===== config.mk =====
export PLATFORM = ihp-sg13g2
export DESIGN_NAME = tdm_mux4_tx_flat
export DESIGN_NICKNAME = d
export VERILOG_FILES = /design/src/rtl/tdm_pkg.sv /design/src/rtl/tdm_mux4_tx_if.sv /design/src/rtl/tdm_slot_counter.sv /design/src/rtl/tdm_mux4_tx.sv /design/src/flat_wrapper.sv
export SDC_FILE = /design/constraint.sdc
export NUM_CORES = 1
export LEC_CHECK = 0
export BUFFER_PORTS_ARGS = -buffer_cell sg13g2_buf_2
export CAP_MARGIN = 20
export CORE_AREA = 24 24 87 90
export DETAILED_ROUTE_END_ITERATION = 10
export DIE_AREA = 0 0 111 114
export SLEW_MARGIN = 5
export SYNTH_ARGS = -nofsm -noshare
export SYNTH_HDL_FRONTEND = slang
export SYNTH_SLANG_ARGS = --single-unit

===== constraint.sdc =====
create_clock -name clk -period 1.3 [get_ports clk]
set_clock_uncertainty 0.05 [all_clocks]
set_input_delay 0.13 -clock clk [delete_from_list [all_inputs] [get_ports clk]]
set_output_delay 0.13 -clock clk [all_outputs]
set_load 0.02 [all_outputs]

===== src/rtl/tdm_pkg.sv =====
// Shared definitions for the 4-slot TDM transmitter.
//   NCH  : time slots per frame
//   SELW : slot-index width
//   tdm_state_e : transmitter FSM state encoding
package tdm_pkg;

  localparam int NCH  = 4;
  localparam int SELW = $clog2(NCH);

  typedef enum logic [1:0] {
    IDLE = 2'b00,
    SEND = 2'b01,
    HOLD = 2'b10
  } tdm_state_e;

endpackage


===== src/rtl/tdm_mux4_tx_if.sv =====
// Signal bundle between a TDM transmitter and its controller.
//   En, start, cont, din : controller -> transmitter
//   d, s, valid          : serialized slot toward the demux
//   busy, done           : frame status
// modport master: controller side; modport slave: transmitter side.
interface tdm_mux4_tx_if #(
  parameter int NCH  = tdm_pkg::NCH,
  parameter int SELW = tdm_pkg::SELW
);

  logic            En;
  logic            start;
  logic            cont;
  logic [NCH-1:0]  din;
  logic            d;
  logic [SELW-1:0] s;
  logic            valid;
  logic            busy;
  logic            done;

  modport master (
    output En, start, cont, din,
    input  d, s, valid, busy, done
  );

  modport slave (
    input  En, start, cont, din,
    output d, s, valid, busy, done
  );

endinterface


===== src/rtl/tdm_slot_counter.sv =====
// Slot counter for the TDM transmitter.
//   clk, rst : clock, async active-high reset
//   clr      : force count to 0 (has priority over inc)
//   inc      : advance by one slot; saturates at NCH-1 so a frame never wraps
//   cnt      : current slot index
//   last     : cnt is the final slot of the frame
module tdm_slot_counter #(
  parameter int NCH  = tdm_pkg::NCH,
  parameter int SELW = tdm_pkg::SELW
) (
  input  logic            clk,
  input  logic            rst,
  input  logic            clr,
  input  logic            inc,
  output logic [SELW-1:0] cnt,
  output logic            last
);

  localparam logic [SELW-1:0] LAST_IDX = SELW'(NCH - 1);

  always_ff @(posedge clk or posedge rst) begin
    if (rst) begin
      cnt <= '0;
    end else if (clr) begin
      cnt <= '0;
    end else if (inc && !last) begin
      cnt <= cnt + SELW'(1);
    end
  end

  assign last = (cnt == LAST_IDX);

endmodule


===== src/rtl/tdm_mux4_tx.sv =====
// 4-slot TDM transmitter: latches din into a shadow register on a frame
// request and serializes it one slot per enabled cycle as (s, d, valid).
//   clk, rst : clock, async active-high reset
//   bus      : tdm_mux4_tx_if.slave (En, start, cont, din in;
//              d, s, valid, busy, done out)
//
// A slot is on the wire whenever the FSM is in SEND. An enabled edge while
// busy consumes the slot on the wire; a disabled edge parks in HOLD with the
// last-sent slot still shown (valid=0), and the next enabled edge moves on
// to the following slot, so nothing is skipped or repeated. done marks the
// cycle the final slot is on the wire, which keeps it inside busy.
module tdm_mux4_tx #(
  parameter int NCH  = tdm_pkg::NCH,
  parameter int SELW = tdm_pkg::SELW
) (
  input  logic         clk,
  input  logic         rst,
  tdm_mux4_tx_if.slave bus
);

  import tdm_pkg::*;

  tdm_state_e      state_q;
  tdm_state_e      state_d;
  logic [NCH-1:0]  shadow_q;
  logic            load;
  logic            cnt_clr;
  logic            cnt_inc;
  logic [SELW-1:0] cnt;
  logic            last;
  logic            active;

  tdm_slot_counter #(
    .NCH  (NCH),
    .SELW (SELW)
  ) u_slot_counter (
    .clk  (clk),
    .rst  (rst),
    .clr  (cnt_clr),
    .inc  (cnt_inc),
    .cnt  (cnt),
    .last (last)
  );

  always_ff @(posedge clk or posedge rst) begin
    if (rst) begin
      state_q  <= IDLE;
      shadow_q <= '0;
    end else begin
      state_q <= state_d;
      if (load) begin
        shadow_q <= bus.din;
      end
    end
  end

  always_comb begin
    state_d = state_q;
    load    = 1'b0;
    cnt_clr = 1'b0;
    cnt_inc = 1'b0;
    unique case (state_q)
      IDLE: begin
        if (bus.start && bus.En) begin
          load    = 1'b1;
          cnt_clr = 1'b1;
          state_d = SEND;
        end
      end
      SEND, HOLD: begin
        if (!bus.En) begin
          state_d = HOLD;
        end else if (!last) begin
          cnt_inc = 1'b1;
          state_d = SEND;
        end else if (bus.cont) begin
          // back-to-back frame: reload without a gap cycle
          load    = 1'b1;
          cnt_clr = 1'b1;
          state_d = SEND;
        end else begin
          cnt_clr = 1'b1;
          state_d = IDLE;
        end
      end
      default: begin
        cnt_clr = 1'b1;
        state_d = IDLE;
      end
    endcase
  end

  // Outputs decode registered state only, so reset clears them at once.
  assign active    = (state_q == SEND) || (state_q == HOLD);
  assign bus.busy  = active;
  assign bus.valid = (state_q == SEND);
  assign bus.s     = active ? cnt : '0;
  assign bus.d     = active & shadow_q[cnt];
  assign bus.done  = (state_q == SEND) && last;

endmodule


===== src/flat_wrapper.sv =====
// flat-port wrapper written by rule: the top's interface ports become plain ports
module tdm_mux4_tx_flat import tdm_pkg::*;
#(
  parameter int NCH  = tdm_pkg::NCH,
  parameter int SELW = tdm_pkg::SELW
)
  (clk, rst, bus_En, bus_start, bus_cont, bus_din, bus_d, bus_s, bus_valid, bus_busy, bus_done);
  tdm_mux4_tx_if #(.NCH(NCH), .SELW(SELW)) bus_i ();
  input  logic clk;
  input  logic rst;
  input wire logic [$bits(bus_i.En)-1:0] bus_En;
  input wire logic [$bits(bus_i.start)-1:0] bus_start;
  input wire logic [$bits(bus_i.cont)-1:0] bus_cont;
  input wire logic [$bits(bus_i.din)-1:0] bus_din;
  output wire logic [$bits(bus_i.d)-1:0] bus_d;
  output wire logic [$bits(bus_i.s)-1:0] bus_s;
  output wire logic [$bits(bus_i.valid)-1:0] bus_valid;
  output wire logic [$bits(bus_i.busy)-1:0] bus_busy;
  output wire logic [$bits(bus_i.done)-1:0] bus_done;
  assign bus_i.En = bus_En;
  assign bus_i.start = bus_start;
  assign bus_i.cont = bus_cont;
  assign bus_i.din = bus_din;
  assign bus_d = bus_i.d;
  assign bus_s = bus_i.s;
  assign bus_valid = bus_i.valid;
  assign bus_busy = bus_i.busy;
  assign bus_done = bus_i.done;
  tdm_mux4_tx #(.NCH(NCH), .SELW(SELW)) u_core (.clk(clk), .rst(rst), .bus(bus_i));
endmodule

===== ihp-sg13g2_excerpts/config.mk =====
# From ihp-sg13g2/config.mk (excerpt)
# A value set with ?= is a default, which the design's own settings replace.
export DONT_USE_CELLS += \
sg13g2_lgcp_1 \
sg13g2_sighold \
sg13g2_slgcp_1 \
sg13g2_dfrbp_2
export MIN_ROUTING_LAYER    ?= Metal2
export MAX_ROUTING_LAYER    ?= Metal5

===== ihp-sg13g2_excerpts/tech.lef =====
# From ihp-sg13g2/lef/sg13g2_tech.lef (excerpt)
LAYER Metal1
  TYPE ROUTING ;
  DIRECTION HORIZONTAL ;
  PITCH 0.42 ;
  WIDTH 0.16 ;
END Metal1
LAYER Metal2
  TYPE ROUTING ;
  DIRECTION VERTICAL ;
  PITCH 0.48 ;
  WIDTH 0.20 ;
END Metal2
LAYER Metal3
  TYPE ROUTING ;
  DIRECTION HORIZONTAL ;
  PITCH 0.42 ;
  WIDTH 0.20 ;
END Metal3
LAYER Metal4
  TYPE ROUTING ;
  DIRECTION VERTICAL ;
  PITCH 0.48 ;
  WIDTH 0.20 ;
END Metal4
LAYER Metal5
  TYPE ROUTING ;
  DIRECTION HORIZONTAL ;
  PITCH 0.42 ;
  WIDTH 0.20 ;
END Metal5
# From ihp-sg13g2/lef/sg13g2_stdcell.lef (excerpt)
SITE CoreSite
  CLASS CORE ;
  SIZE 0.48 BY 3.78 ;
END CoreSite

===== ihp-sg13g2_excerpts/setRC.tcl =====
# From ihp-sg13g2/setRC.tcl (excerpt)
# Resistance in kohm and capacitance in pF, per um of wire. Final timing uses extracted values instead.
set_layer_rc -layer Metal2 -resistance 2.53519E-03 -capacitance 1.69121E-04
set_layer_rc -layer Metal3 -resistance 1.54329E-03 -capacitance 1.82832E-04
set_layer_rc -layer Metal4 -resistance 6.31424E-04 -capacitance 1.66454E-04
set_layer_rc -layer Metal5 -resistance 6.84051E-04 -capacitance 8.57431E-05
set_wire_rc -signal -resistance 2.07259E-03 -capacitance 1.73072E-04
set_wire_rc -clock -resistance 2.48603E-03 -capacitance 1.44812E-04

===== ihp-sg13g2_excerpts/cells.lib =====
/* Excerpt of the cell library that the flow read, with its values unchanged. It holds, for a
   selection of cell families, the type with the most instances after synthesis of run 1. Some cells
   of the worst setup path after synthesis of run 1 are included. Some of that path's arcs have
   their delay table, with only the index points near the path's slews and loads. Of an arc's
   conditions, only those that set its delay on the path are kept. Further tables are examples, with
   their first few index points only. Everything else is left out. */
/* ihp-sg13g2/lib/sg13g2_stdcell_typ_1p20V_25C.lib */
library (sg13g2_stdcell_typ_1p20V_25C) {
  delay_model : table_lookup;
  capacitive_load_unit (1,pf);
  leakage_power_unit : "1pW";
  time_unit : "1ns";
  voltage_unit : "1V";
  nom_temperature : 25;
  nom_voltage : 1.2;
  operating_conditions (sg13g2_stdcell_typ_1p20V_25C) {
    process : 1;
    temperature : 25;
    voltage : 1.2;
  }
  power_lut_template (POWER_7x7ds1) {
    variable_1 : input_transition_time;
    variable_2 : total_output_net_capacitance;
  }
  lu_table_template (TIMING_DELAY_7x7ds1) {
    variable_1 : input_net_transition;
    variable_2 : total_output_net_capacitance;
  }
  power_lut_template (passive_POWER_7x1ds1) {
    variable_1 : input_transition_time;
  }
  cell (sg13g2_a22oi_1) {
    area : 10.8486;
    pin (Y) {
      direction : "output";
      function : "!((A1*A2)+(B1*B2))";
      max_capacitance : 0.3;
      timing () {
        related_pin : "B1";
        timing_sense : negative_unate;
        timing_type : combinational;
        when : "(A1 * !A2)";
        cell_fall (TIMING_DELAY_7x7ds1) {
          index_1 ("0.174, 0.3294");
          index_2 ("0.001, 0.0234, 0.039");
          values ( \
            "0.0807496, 0.201356, 0.269038", \
            "0.101953, 0.253105, 0.329126" \
          );
        }
      }
    }
    pin (A1) {
      direction : "input";
      capacitance : 0.00310361;
    }
    pin (A2) {
      direction : "input";
      capacitance : 0.00309569;
    }
    pin (B1) {
      direction : "input";
      capacitance : 0.00303787;
    }
    pin (B2) {
      direction : "input";
      capacitance : 0.00301539;
    }
  }
  cell (sg13g2_and2_1) {
    area : 9.072;
    cell_leakage_power : 137.61;
    pin (X) {
      direction : "output";
      function : "(A*B)";
      max_capacitance : 0.3;
    }
    pin (A) {
      direction : "input";
      capacitance : 0.00254256;
    }
    pin (B) {
      direction : "input";
      capacitance : 0.00253612;
    }
  }
  cell (sg13g2_dfrbpq_1) {
    area : 48.9888;
    cell_leakage_power : 510.516;
    pin (Q) {
      direction : "output";
      function : "IQ";
      max_capacitance : 0.3;
      timing () {
        related_pin : "CLK";
        timing_sense : non_unate;
        timing_type : rising_edge;
        cell_rise (TIMING_DELAY_7x7ds1) {
          index_1 ("0.0186, 0.0966");
          index_2 ("0.001, 0.0234, 0.039");
          values ( \
            "0.156312, 0.221556, 0.264872", \
            "0.193883, 0.259702, 0.303134" \
          );
        }
      }
    }
    pin (CLK) {
      direction : "input";
      capacitance : 0.00276968;
      internal_power () {
        rise_power (passive_POWER_7x1ds1) {
          index_1 ("0.0186, 0.0966, 0.174");
          values ( \
            "0.0110468, 0.0106605, 0.0106869" \
          );
        }
      }
    }
    pin (D) {
      direction : "input";
      capacitance : 0.00141962;
    }
    pin (RESET_B) {
      direction : "input";
      capacitance : 0.00508666;
    }
    ff (IQ,IQN) {
      clear : "RESET_B'";
      clocked_on : "CLK";
      next_state : "D";
    }
  }
  cell (sg13g2_inv_1) {
    area : 5.4432;
    cell_leakage_power : 63.0032;
    pin (Y) {
      direction : "output";
      function : "!(A)";
      max_capacitance : 0.3;
    }
    pin (A) {
      direction : "input";
      capacitance : 0.00286745;
    }
  }
  cell (sg13g2_mux2_1) {
    area : 18.144;
    cell_leakage_power : 246.339;
    pin (X) {
      direction : "output";
      function : "(!S*A0)+(S*A1)";
      max_capacitance : 0.3;
      timing () {
        related_pin : "S";
        timing_sense : negative_unate;
        timing_type : combinational;
        when : "(A0 * !A1)";
        cell_rise (TIMING_DELAY_7x7ds1) {
          index_1 ("0.174, 0.3294");
          index_2 ("0.001, 0.0234");
          values ( \
            "0.169573, 0.238893", \
            "0.198968, 0.268352" \
          );
        }
      }
      internal_power () {
        related_pin : "S";
        rise_power (POWER_7x7ds1) {
          index_1 ("0.0186, 0.0966, 0.174");
          index_2 ("0.001, 0.0234");
          values ( \
            "0.00907677, 0.00945737", \
            "0.00898543, 0.00934673", \
            "0.00895423, 0.00924473" \
          );
        }
      }
    }
    pin (A0) {
      direction : "input";
      capacitance : 0.00278055;
    }
    pin (A1) {
      direction : "input";
      capacitance : 0.00288461;
    }
    pin (S) {
      direction : "input";
      capacitance : 0.00505031;
    }
  }
  cell (sg13g2_o21ai_1) {
    area : 9.072;
    cell_leakage_power : 126.64;
    pin (Y) {
      direction : "output";
      function : "!((A1+A2)*B1)";
      max_capacitance : 0.3;
    }
    pin (A1) {
      direction : "input";
      capacitance : 0.00337155;
    }
    pin (A2) {
      direction : "input";
      capacitance : 0.0033406;
    }
    pin (B1) {
      direction : "input";
      capacitance : 0.00320963;
    }
  }
  cell (sg13g2_xor2_1) {
    area : 14.5152;
    pin (X) {
      direction : "output";
      function : "(A^B)";
      max_capacitance : 0.3;
      timing () {
        related_pin : "A";
        timing_sense : positive_unate;
        timing_type : combinational;
        when : "!B";
        cell_rise (TIMING_DELAY_7x7ds1) {
          index_1 ("0.0186, 0.0966");
          index_2 ("0.0234, 0.039, 0.0648");
          values ( \
            "0.20564, 0.296091, 0.445045", \
            "0.241829, 0.332504, 0.481608" \
          );
        }
      }
    }
    pin (A) {
      direction : "input";
      capacitance : 0.00574527;
    }
    pin (B) {
      direction : "input";
      capacitance : 0.00513561;
    }
  }
}

**The excerpt's cells in the synthesized netlist of run 1**

Instances and area:

| cell type | number | area of all instances (um^2) |
|---|---|---|
| dfrbpq_1 | 8 | 391.9 |
| inv_1 | 6 | 32.7 |
| and2_1 | 5 | 45.4 |
| o21ai_1 | 5 | 45.4 |
| mux2_1 | 4 | 72.6 |
| xor2_1 | 1 | 14.5 |
| a22oi_1 | 1 | 10.8 |
| types not in the excerpt (8) | 14 | 163.3 |
| total | 44 | 776.5 |

**Worst setup path after synthesis of run 1, arc by arc**

Ideal clock, no wire load.

- Path kind: register to register
- Clock arrival at the launching flip-flop: 0.0000 ns

Arc by arc:

| cell type | arc | edge in and out | input slew (ns) | output load (pF) | cell delay (ns) |
|---|---|---|---|---|---|
| dfrbpq_1 | CLK -> Q | rise -> rise | 0.0000 | 0.0210 | 0.2056 |
| xor2_1 | A -> X | rise -> rise | 0.0940 | 0.0366 | 0.3173 |
| a22oi_1 | B1 -> Y | rise -> fall | 0.3264 | 0.0200 | 0.2294 |
| mux2_1 | S -> X | fall -> rise | 0.1742 | 0.0014 | 0.1709 |

- Arrival: 0.9230 ns
- Required time: 1.1322 ns
- Slack: 0.2091 ns

==> results of run 1 <==
## worst max-delay path: stages, from the launching register on
cell      delay (ps)
dfrbpq_1         250
xor2_1           150
buf_1            150
and2_1           110
buf_2            100
## sequential cells by signal, indices dropped and copies added (netlist names)
name                       cells
u_core.u_slot_counter.cnt      2
u_core.state_q                 2
u_core.shadow_q                4
## cell type report
| cell class | count | share of cell area |
|---|---|---|
| Sequential cell | 8 | 0.418 |
| Multi-Input combinational cell | 30 | 0.375 |
| Inverter | 6 | 0.0348 |
| Timing Repair Buffer | 15 | 0.143 |
| Clock buffer | 3 | 0.0290 |
## worst max path at each step
stage | from | end | cells after the start | slack (ps)
6_report | u_core.state_q[1]$_DFFE_PP0P_ | bus_s[1] | 4 | 200
5_1_grt | u_core.state_q[1]$_DFFE_PP0P_ | bus_s[1] | 4 | 90
4_1_cts | u_core.state_q[1]$_DFFE_PP0P_ | bus_s[1] | 4 | 190
3_5_place_dp | u_core.state_q[1]$_DFFE_PP0P_ | u_core.shadow_q[2]$_DFFE_PP0P_ | 3 | 340
3_3_place_gp | u_core.state_q[1]$_DFFE_PP0P_ | u_core.shadow_q[0]$_DFFE_PP0P_ | 3 | 370
2_1_floorplan | u_core.state_q[1]$_DFFE_PP0P_ | u_core.shadow_q[3]$_DFFE_PP0P_ | 3 | 210
## logic make-up (layout without fill, tap and decap cells)
logic type,count (synthesis),in the layout
buffers and inverters,6,24
AOI/OAI and AO/OA,8,8
muxes,5,5
and+or+nand+nor,16,16
DFF,8,8
xor gates and xnor gates,1,1
## routing by layer
metal   global-route usage  up-vias  wire length, um
Metal5                   0        -                0
Metal3              0.0335        8              712
Metal1                   -      196                -
Metal2              0.0505      169              909
Metal4                   0        0               12
## power by group through the flow
stage	Clock, mW	Combinational (mW)	Sequential (mW)
after global routing	0.107	0.447	0.588
after global placement	0	0.403	0.570
after CTS	0.0962	0.408	0.570
after floorplan	0	0.276	0.549
after detailed placement	0	0.406	0.575
final	0.0944	0.396	0.569
## through the flow
step	setup slack [ps]	area [sq um]	cells	util	hold slack, ps
3_5_place_dp	342	911	59	0.240	261
3_3_place_gp	370	911	59	0.240	261
6_report	204	938	62	0.247	116
5_1_grt	87.6	938	62	0.247	102
4_1_cts	187	938	62	0.247	111
2_1_floorplan	209	777	44	-	202
## placed cells by master, fill, tap and decap left out, types with 2 or more instances in the layout
cell type / count
and4_1: 2
inv_1: 6
and2_1: 5
nand2_1: 4
buf_2: 17
nor2_1: 3
dfrbpq_1: 8
o21ai_1: 5
mux2_1: 4
==> results.tsv, run 1 <==
stage	metric	value	unit
worst_setup_path	cp-start-kind	register	
synth	synth_fp_nets	53	
cts	clock-sinks	8	
synth	synth_comb_area_leader	simple AND/OR/NAND/NOR gates	
power	p_sw	320	uW
placed_design	place_congestion	0.482	
die	coreArea	0.00380	sq mm
final_layout	regArea	392	sq um
worst_setup_path	rr_endpoint	u_core.shadow_q[2]$_DFFE_PP0P_	
power	p_sw_frac	0.302	
timing	max-slew-margin-rel	0.898	
final_layout	area_growth	20.8	%
routing	routed_via_density	6.02	
min_path	min_to	u_core.shadow_q[0]$_DFFE_PP0P_	
power	power	1.06	mW
cts	clock_latency	150	ps
worst_setup_path	crit_required	1120	ps
die	taps	0	
synth	synth_area_leaders	dfrbpq_1, mux2_1, and2_1, o21ai_1, mux4_1	
final_layout	fill_cells	269	
worst_setup_path	r2r_cells	3	
power	p_comb_frac	0.374	
timing	timing.final.crit_share	0.843	
placed_design	dp_hpwl	1380	um
cts	cts_tree	built	
global_route	grt_remaining_overflow	0	
die	ios	15	
synth	postSynthAreaPerCell	17.6	sq um
synth	yosysMostFrequentCell	dfrbpq_1	
synth	ys_ff_latch	8	
power	cellInternalPower	739	uW
die	dieWidth	111	um
power	ir_worst_vdd	0.00523	V
cts	cts_buffers	3	
power	clkPwrFrac	0.089	
worst_setup_path	crit_arrival	920	ps
final_layout	antenna-diode-count	0	
global_route	grt_pass1_wl	2610	um
final_layout	multi_input_area	352	sq um
cts	hold_buffers	0	
routing	avgRoutedWirePerCell	26.4	um
routing	drc_errors	0	
timing	worstMarginPinSlew	256	ps
synth	yosysTopAreaCellShare	0.505	
power	power_density	1130	mW/mm^2
synth	synthSimpleGateAreaFrac	0.189	
synth	yosysUniqueCellTypes	15	
die	dieHeight	114	um
timing	setup_violations	0	
min_path	holdPathStages	2	
worst_setup_path	cp_max_fo	6	
cts	cts_setup_buffers	0	
global_route	grt_max_degree	9	
status	outcome	complete, no violations	
synth	synthFlopType	dfrbpq_1	
synth	yosysSeqAreaShare	0.505	
cts	clkSlewWorstSetupHoldPaths	50	ps
worst_setup_path	regToRegStartpoint	u_core.state_q[1]$_DFFE_PP0P_	
power	p_leak	182	nW
synth	yosysWarningCount	1	
cts	cts-root-buf	buf_2	
cts	cts_resized	0	
die	dieArea	0.0127	sq mm
final_layout	final_net_count	73	
min_path	hold_start	bus_din[0]	
worst_setup_path	worstSetupPathType	reg -> out	
global_route	antenna_found_initial	0	
timing	maxSlewViolCount	0	
placed_design	io_buffers	14	
routing	dr.pass1.iters	2	
synth	synth_common_cells	dfrbpq_1, inv_1, and2_1, o21ai_1	
cts	clock_path_buffers	2	
timing	period_needed	1100	ps
synth	syn_inst	44	
timing	drv_fanout	0	
cts	htreeDepth	1	
final_layout	layout-drive-gt1-share	0.274	
routing	num_vias	373	
routing	wirelength	1630	um
die	start_util	0.204	
synth	synth_mux_area_frac	0.143	
die	num_rows	16	
routing	drtIter0Drc	63	
min_path	worst_hold_path_type	in -> reg	
timing	rsz0062_at_grt	no	
timing	hold_viol	0	
synth	synth_area	777	sq um
worst_setup_path	r2r_slack	320	ps
timing	fin_setup_tns	0	ps
timing	fmaxAchievable	0.913	GHz
synth	synth-compound-area-share	0.103	
routing	drtAntennaViolNets	0	
synth	synth-xor-area-share	0.0187	
global_route	grt_pass1_vias	399	
global_route	grt_usage	0.0205	
synth	yosysTopAreaCell	dfrbpq_1	
worst_setup_path	cp-end-kind	primary output	
flow_run	maxCapViolCount	0	
power	seqPwrFrac	0.537	
Power figures use the tool's default switching activity.
==> run 2: changes to the inputs <==
==> constraint.sdc (replaced) <==
create_clock -name clk -period 1.1 [get_ports clk]
set_clock_uncertainty 0.05 [all_clocks]
set_input_delay 0.11 -clock clk [delete_from_list [all_inputs] [get_ports clk]]
set_output_delay 0.11 -clock clk [all_outputs]
set_load 0.02 [all_outputs]
==> results.tsv, run 2 (same netlist as run 1, synthesis figures left out) <==
stage	metric	value	unit	change
die	ios	15		unchanged
cts	htreeDepth	1		unchanged
flow_run	maxCapViolCount	0		unchanged
final_layout	layout-drive-gt1-share	0.313		was 0.274
placed_design	io_buffers	14		unchanged
timing	max-slew-margin-rel	0.901		was 0.898
final_layout	fill_cells	273		was 269
timing	setup_violations	0		unchanged
die	coreArea	0.00380	sq mm	unchanged
final_layout	regArea	396	sq um	was 392 sq um
power	power_density	1350	mW/mm^2	was 1130 mW/mm^2
global_route	grt_max_degree	9		unchanged
routing	routed_via_density	5.77		was 6.02
routing	metal3_wirelength	709	um	was 712 um
power	seqPwrFrac	0.522		was 0.537
worst_setup_path	crit_arrival	840	ps	was 920 ps
final_layout	final_net_count	75		was 73
cts	hold_buffers	0		unchanged
cts	cts_buffers	3		unchanged
power	p_comb_frac	0.393		was 0.374
worst_setup_path	worstSetupPathType	reg -> out		unchanged
global_route	grt_pass1_vias	408		was 399
global_route	antenna_found_initial	0		unchanged
worst_setup_path	cp-end-kind	primary output		unchanged
placed_design	place_congestion	0.487		was 0.482
power	power	1.29	mW	was 1.06 mW
timing	timing.final.crit_share	0.906		
placed_design	place_area	911	sq um	unchanged
cts	clock_path_buffers	2		unchanged
global_route	grt_usage	0.0201		was 0.0205
die	dieArea	0.0127	sq mm	unchanged
routing	num_vias	369		was 373
die	taps	0		unchanged
routing	metal4_length	6	um	was 12 um
die	num_rows	16		unchanged
cts	clock-sinks	8		unchanged
worst_setup_path	cp_max_fo	6		unchanged
final_layout	layout_commonest_cell	buf_2		unchanged
timing	fmaxAchievable	1.00	GHz	
timing	maxSlewViolCount	0		unchanged
timing	fin_setup_tns	0	ps	unchanged
final_layout	area_growth	23.4	%	was 20.8%
worst_setup_path	crit_required	940	ps	was 1120 ps
final_layout	finalInstanceArea	958	sq um	was 938 sq um
cts	cts-root-buf	buf_2		unchanged
power	clkPwrFrac	0.085		was 0.089
cts	clock_latency	150	ps	about the same
timing	period_needed	996	ps	
timing	drv_fanout	0		unchanged
routing	avgRoutedWirePerCell	24.9	um	was 26.4 um
routing	drc_errors	0		unchanged
die	dieWidth	111	um	unchanged
cts	clkSlewWorstSetupHoldPaths	40	ps	was 50 ps
final_layout	largest_reg_flops	4		unchanged
final_layout	largestRegisters	u_core.shadow_q: 4 flops, u_core.state_q: 2 flops, u_core.u_slot_counter.cnt: 2 flops		unchanged
routing	drtAntennaViolNets	0		unchanged
timing	rsz0062_at_grt	no		unchanged
routing	drtIter0Drc	36		was 63
final_layout	layout_common_cells	buf_2, inv_1, dfrbpq_1		was buf_2, dfrbpq_1, inv_1
final_layout	multi_input_area	352	sq um	unchanged
global_route	grt_pass1_wl	2620	um	was 2610 um
die	dieHeight	114	um	unchanged
power	ir_worst_vdd	0.00395	V	was 0.00523 V
power	p_leak	181	nW	was 182 nW
power	cellInternalPower	905	uW	was 739 uW
worst_setup_path	cp-start-kind	register		unchanged
routing	dr.pass1.iters	4		was 2
die	start_util	0.204		unchanged
cts	cts_tree	built		unchanged
routing	wirelength	1590	um	was 1630 um
timing	worstMarginPinSlew	249	ps	was 256 ps
routing	metal2_length	877	um	was 909 um
global_route	grt_remaining_overflow	0		unchanged
final_layout	antenna-diode-count	0		unchanged
final_layout	largest-register	u_core.shadow_q		unchanged
timing	hold_viol	0		unchanged
power	p_sw_frac	0.300		was 0.302
placed_design	dp_hpwl	1320	um	was 1380 um
status	outcome	complete, no violations		unchanged
min_path	worst_hold_path_type	in -> reg		unchanged
power	p_sw	387	uW	was 320 uW
run 2: cell types whose count changed in the layout (fill, tap and decap cells not counted):
cell / delta
buf_1: +1
buf_2: +1
dfrbpq_1: -2
dfrbpq_2: +2
run 2: per-layer routing:
| metal | vias up | track usage | share of wire |
|---|---|---|---|
| Metal2 | 163 | 0.0474 | 0.55 |
| Metal3 | 4 | 0.0347 | 0.45 |
| Metal4 | 0 | 0 | 0.0038 |
| Metal5 | - | 0 | 0 |
| Metal1 | 202 | - | - |
run 2: worst paths after layout:
kind / slack (ps) / start / depth (start not counted) / to
worst max-delay path: 100 / u_core.u_slot_counter.cnt[0]$_DFFE_PP0P_ / 3 / bus_d
worst min-delay path: 100 / bus_din[3] / 2 / u_core.shadow_q[3]$_DFFE_PP0P_
worst max register to register: 150 / u_core.state_q[0]$_DFFE_PP0P_ / 3 / u_core.shadow_q[0]$_DFFE_PP0P_
worst min register to register: 270 / u_core.shadow_q[3]$_DFFE_PP0P_ / 1 / u_core.shadow_q[3]$_DFFE_PP0P_
max in group asynchronous: 700 / rst / 2 / u_core.u_slot_counter.cnt[1]$_DFFE_PP0P_
min in group asynchronous: 280 / rst / 2 / u_core.state_q[1]$_DFFE_PP0P_
run 2: cell type report:
class	count	area share
Sequential cell	8	0.413
Timing Repair Buffer	17	0.157
Clock buffer	3	0.0284
Inverter	6	0.0341
Multi-Input combinational cell	30	0.367
run 2: critical path: stages (launching register included):
cell and delay [ps]:
dfrbpq_1 260, mux4_1 260, and2_1 80, buf_2 90
run 2: through the flow:
step / hold slack, ps / std cells / worst slack, ps / util
final: 105 / 64 / 104 / 0.252
after global routing: 93.3 / 64 / 7.17 / 0.252
after CTS: 99.5 / 62 / 4.74 / 0.247
after detailed placement: 258 / 59 / 143 / 0.240
after global placement: 258 / 59 / 168 / 0.240
after floorplan: 182 / 44 / 9.13 / -
run 2: power groups by stage:
stage	logic (mW)	registers [mW]	clock network (mW)
finish	0.508	0.675	0.110
global route	0.575	0.695	0.126
CTS	0.485	0.670	0.112
detailed placement	0.481	0.675	0
global placement	0.477	0.674	0
floorplan	0.326	0.649	0
run 2: timing repair:
item,in CTS,in global routing
endpoints found under the setup margin,0,4
resized for setup,0,3
setup buffers,0,2
==> run 3: changes to the inputs <==
==> constraint.sdc (replaced) <==
create_clock -name clk -period 0.8 [get_ports clk]
set_clock_uncertainty 0.05 [all_clocks]
set_input_delay 0.08 -clock clk [delete_from_list [all_inputs] [get_ports clk]]
set_output_delay 0.08 -clock clk [all_outputs]
set_load 0.02 [all_outputs]
==> results.tsv, run 3 (same netlist as run 1, synthesis figures left out) <==
stage	metric	value	unit	change
worst_setup_path	crit_arrival	780	ps	was 840 ps
final_layout	regArea	397	sq um	was 396 sq um
timing	fmaxAchievable	1.10	GHz	
routing	wirelength	1830	um	was 1590 um
final_layout	final_net_count	87		was 75
worst_setup_path	path_cells	xor2_1, buf_2, and2_2, buf_8		was mux4_1, and2_1, buf_2
final_layout	antenna-diode-count	0		unchanged
timing	fin_setup_tns	-1000	ps	was 0 ps
placed_design	io_buffers	14		unchanged
timing	setup_violations	12		was 0
status	outcome	complete, but fails checks		was complete, no violations
final_layout	largest_reg_flops	4		unchanged
worst_setup_path	crit_required	670	ps	was 940 ps
final_layout	layout-drive-gt1-share	0.434		was 0.313
timing	hold_slack	66.5	ps	was 105 ps
final_layout	stdcell_count	76		was 64
timing	maxSlewViolCount	0		unchanged
worst_setup_path	path_buf_inv	2		was 1
global_route	grt_usage	0.0215		was 0.0201
cts	cts_buffers	3		unchanged
die	dieArea	0.0127	sq mm	unchanged
die	num_rows	16		unchanged
flow_run	maxCapViolCount	0		unchanged
routing	routed_via_density	5.46		was 5.77
die	ios	15		unchanged
global_route	grt_remaining_overflow	0		unchanged
cts	clock_latency	150	ps	about the same
timing	drv_fanout	0		unchanged
worst_setup_path	slowest_delay	200	ps	was 260 ps
routing	num_vias	415		was 369
worst_setup_path	r2r_slack	-90	ps	was 150 ps
global_route	grt_pass1_wl	2740	um	was 2620 um
power	p_leak	172	nW	was 181 nW
final_layout	largest-register	u_core.shadow_q		unchanged
timing	setup_ws	-110	ps	was 104 ps
final_layout	fill_cells	269		was 273
cts	clock_path_buffers	2		unchanged
cts	clkSlewWorstSetupHoldPaths	50	ps	was 40 ps
timing	hold_viol	0		unchanged
placed_design	dp_hpwl	1470	um	was 1320 um
final_layout	largestRegisters	u_core.shadow_q: 4 flops, u_core.state_q: 2 flops, u_core.u_slot_counter.cnt: 2 flops		unchanged
final_layout	final_core_util	0.300		was 0.252
timing	max-slew-margin-rel	0.910		was 0.901
final_layout	finalInstanceArea	0.00114	sq mm	was 958 sq um
routing	drtAntennaViolNets	0		unchanged
die	coreArea	0.00380	sq mm	unchanged
die	dieHeight	114	um	unchanged
worst_setup_path	cp-end-kind	primary output		unchanged
timing	rsz0062_at_grt	yes		was no
global_route	grt_pass1_vias	422		was 408
power	power_density	1860	mW/mm^2	was 1350 mW/mm^2
placed_design	dpl_worst_slack	-30.0	ps	was 143 ps
placed_design	place_area	989	sq um	was 911 sq um
cts	cts_tree	built		unchanged
final_layout	area_growth	46.7	%	was 23.4%
cts	htreeDepth	1		unchanged
die	dieWidth	111	um	unchanged
worst_setup_path	cp-start-kind	register		unchanged
die	taps	0		unchanged
routing	dr.pass1.iters	4		unchanged
global_route	grt_max_degree	9		unchanged
min_path	worst_hold_path_type	in -> reg		unchanged
die	start_util	0.204		unchanged
cts	hold_buffers	0		unchanged
cts	clock-sinks	8		unchanged
timing	worstMarginPinSlew	225	ps	was 249 ps
routing	drc_errors	0		unchanged
power	ir_worst_vdd	0.0105	V	was 0.00395 V
worst_setup_path	cp_max_fo	5		was 6
cts	cts-root-buf	buf_2		unchanged
worst_setup_path	worstSetupPathType	reg -> out		unchanged
placed_design	place_congestion	0.483		was 0.487
final_layout	layout_common_cells	buf_2, buf_1, o21ai_1, dfrbpq_1		was buf_2, inv_1, dfrbpq_1
timing	period_needed	910	ps	
global_route	antenna_found_initial	0		unchanged
power	power	2.12	mW	was 1.29 mW
worst_setup_path	cpMaxStageDelayCell	dfrbpq_2		was dfrbpq_1
timing	timing.final.crit_share	1.14		
routing	avgRoutedWirePerCell	24.1	um	was 24.9 um
status	violations	negative setup slack		
final_layout	layout_commonest_cell	buf_2		unchanged
placed_design	place_inst	68		was 59
final_layout	multi_input_area	377	sq um	was 352 sq um
worst_setup_path	path_delay_family	flip-flops		unchanged
routing	drtIter0Drc	39		was 36
run 3: worst paths after layout:
kind,cells past startpoint,endpoint,from
max,4,bus_s[0],u_core.state_q[1]$_DFFE_PP0P_
min,2,u_core.shadow_q[3]$_DFFE_PP0P_,bus_din[3]
max reg2reg,5,u_core.shadow_q[0]$_DFFE_PP0P_,u_core.state_q[1]$_DFFE_PP0P_
min reg2reg,1,u_core.shadow_q[1]$_DFFE_PP0P_,u_core.shadow_q[1]$_DFFE_PP0P_
max in group asynchronous,2,u_core.shadow_q[0]$_DFFE_PP0P_,rst
min in group asynchronous,2,u_core.state_q[1]$_DFFE_PP0P_,rst
run 3: report_power, final:
group	switching [mW]	internal [mW]
combinational	0.463	0.598
sequential	0.0905	0.813
clock	0.0809	0.0740
total	0.634	1.49
run 3: metal layers:
metal   track usage  wire (um)  up-vias
Metal3       0.0338        766       10
Metal4            0         58        0
Metal5            0          0        -
Metal2       0.0551       1010      179
Metal1            -          -      226
run 3: what timing repair did:
action                     in CTS  in global routing
setup buffers                   3                  3
setup endpoints to repair      14                 14
resized for setup              13                  1
pin swaps                       3                  3
hold endpoints to repair        0                  0
run 3: layout make-up:
type / instances / share of cell area
sequential: 8 / 0.349
timing repair buffer: 29 / 0.264
clock buffer: 3 / 0.0239
inverter: 6 / 0.0318
multi-input combinational: 30 / 0.331
run 3: worst register-to-register path, stage by stage (launching register included):
cell	delay (ps)
dfrbpq_2	200
xor2_1	100
buf_1	80
a22oi_1	70
buf_2	120
mux2_1	160
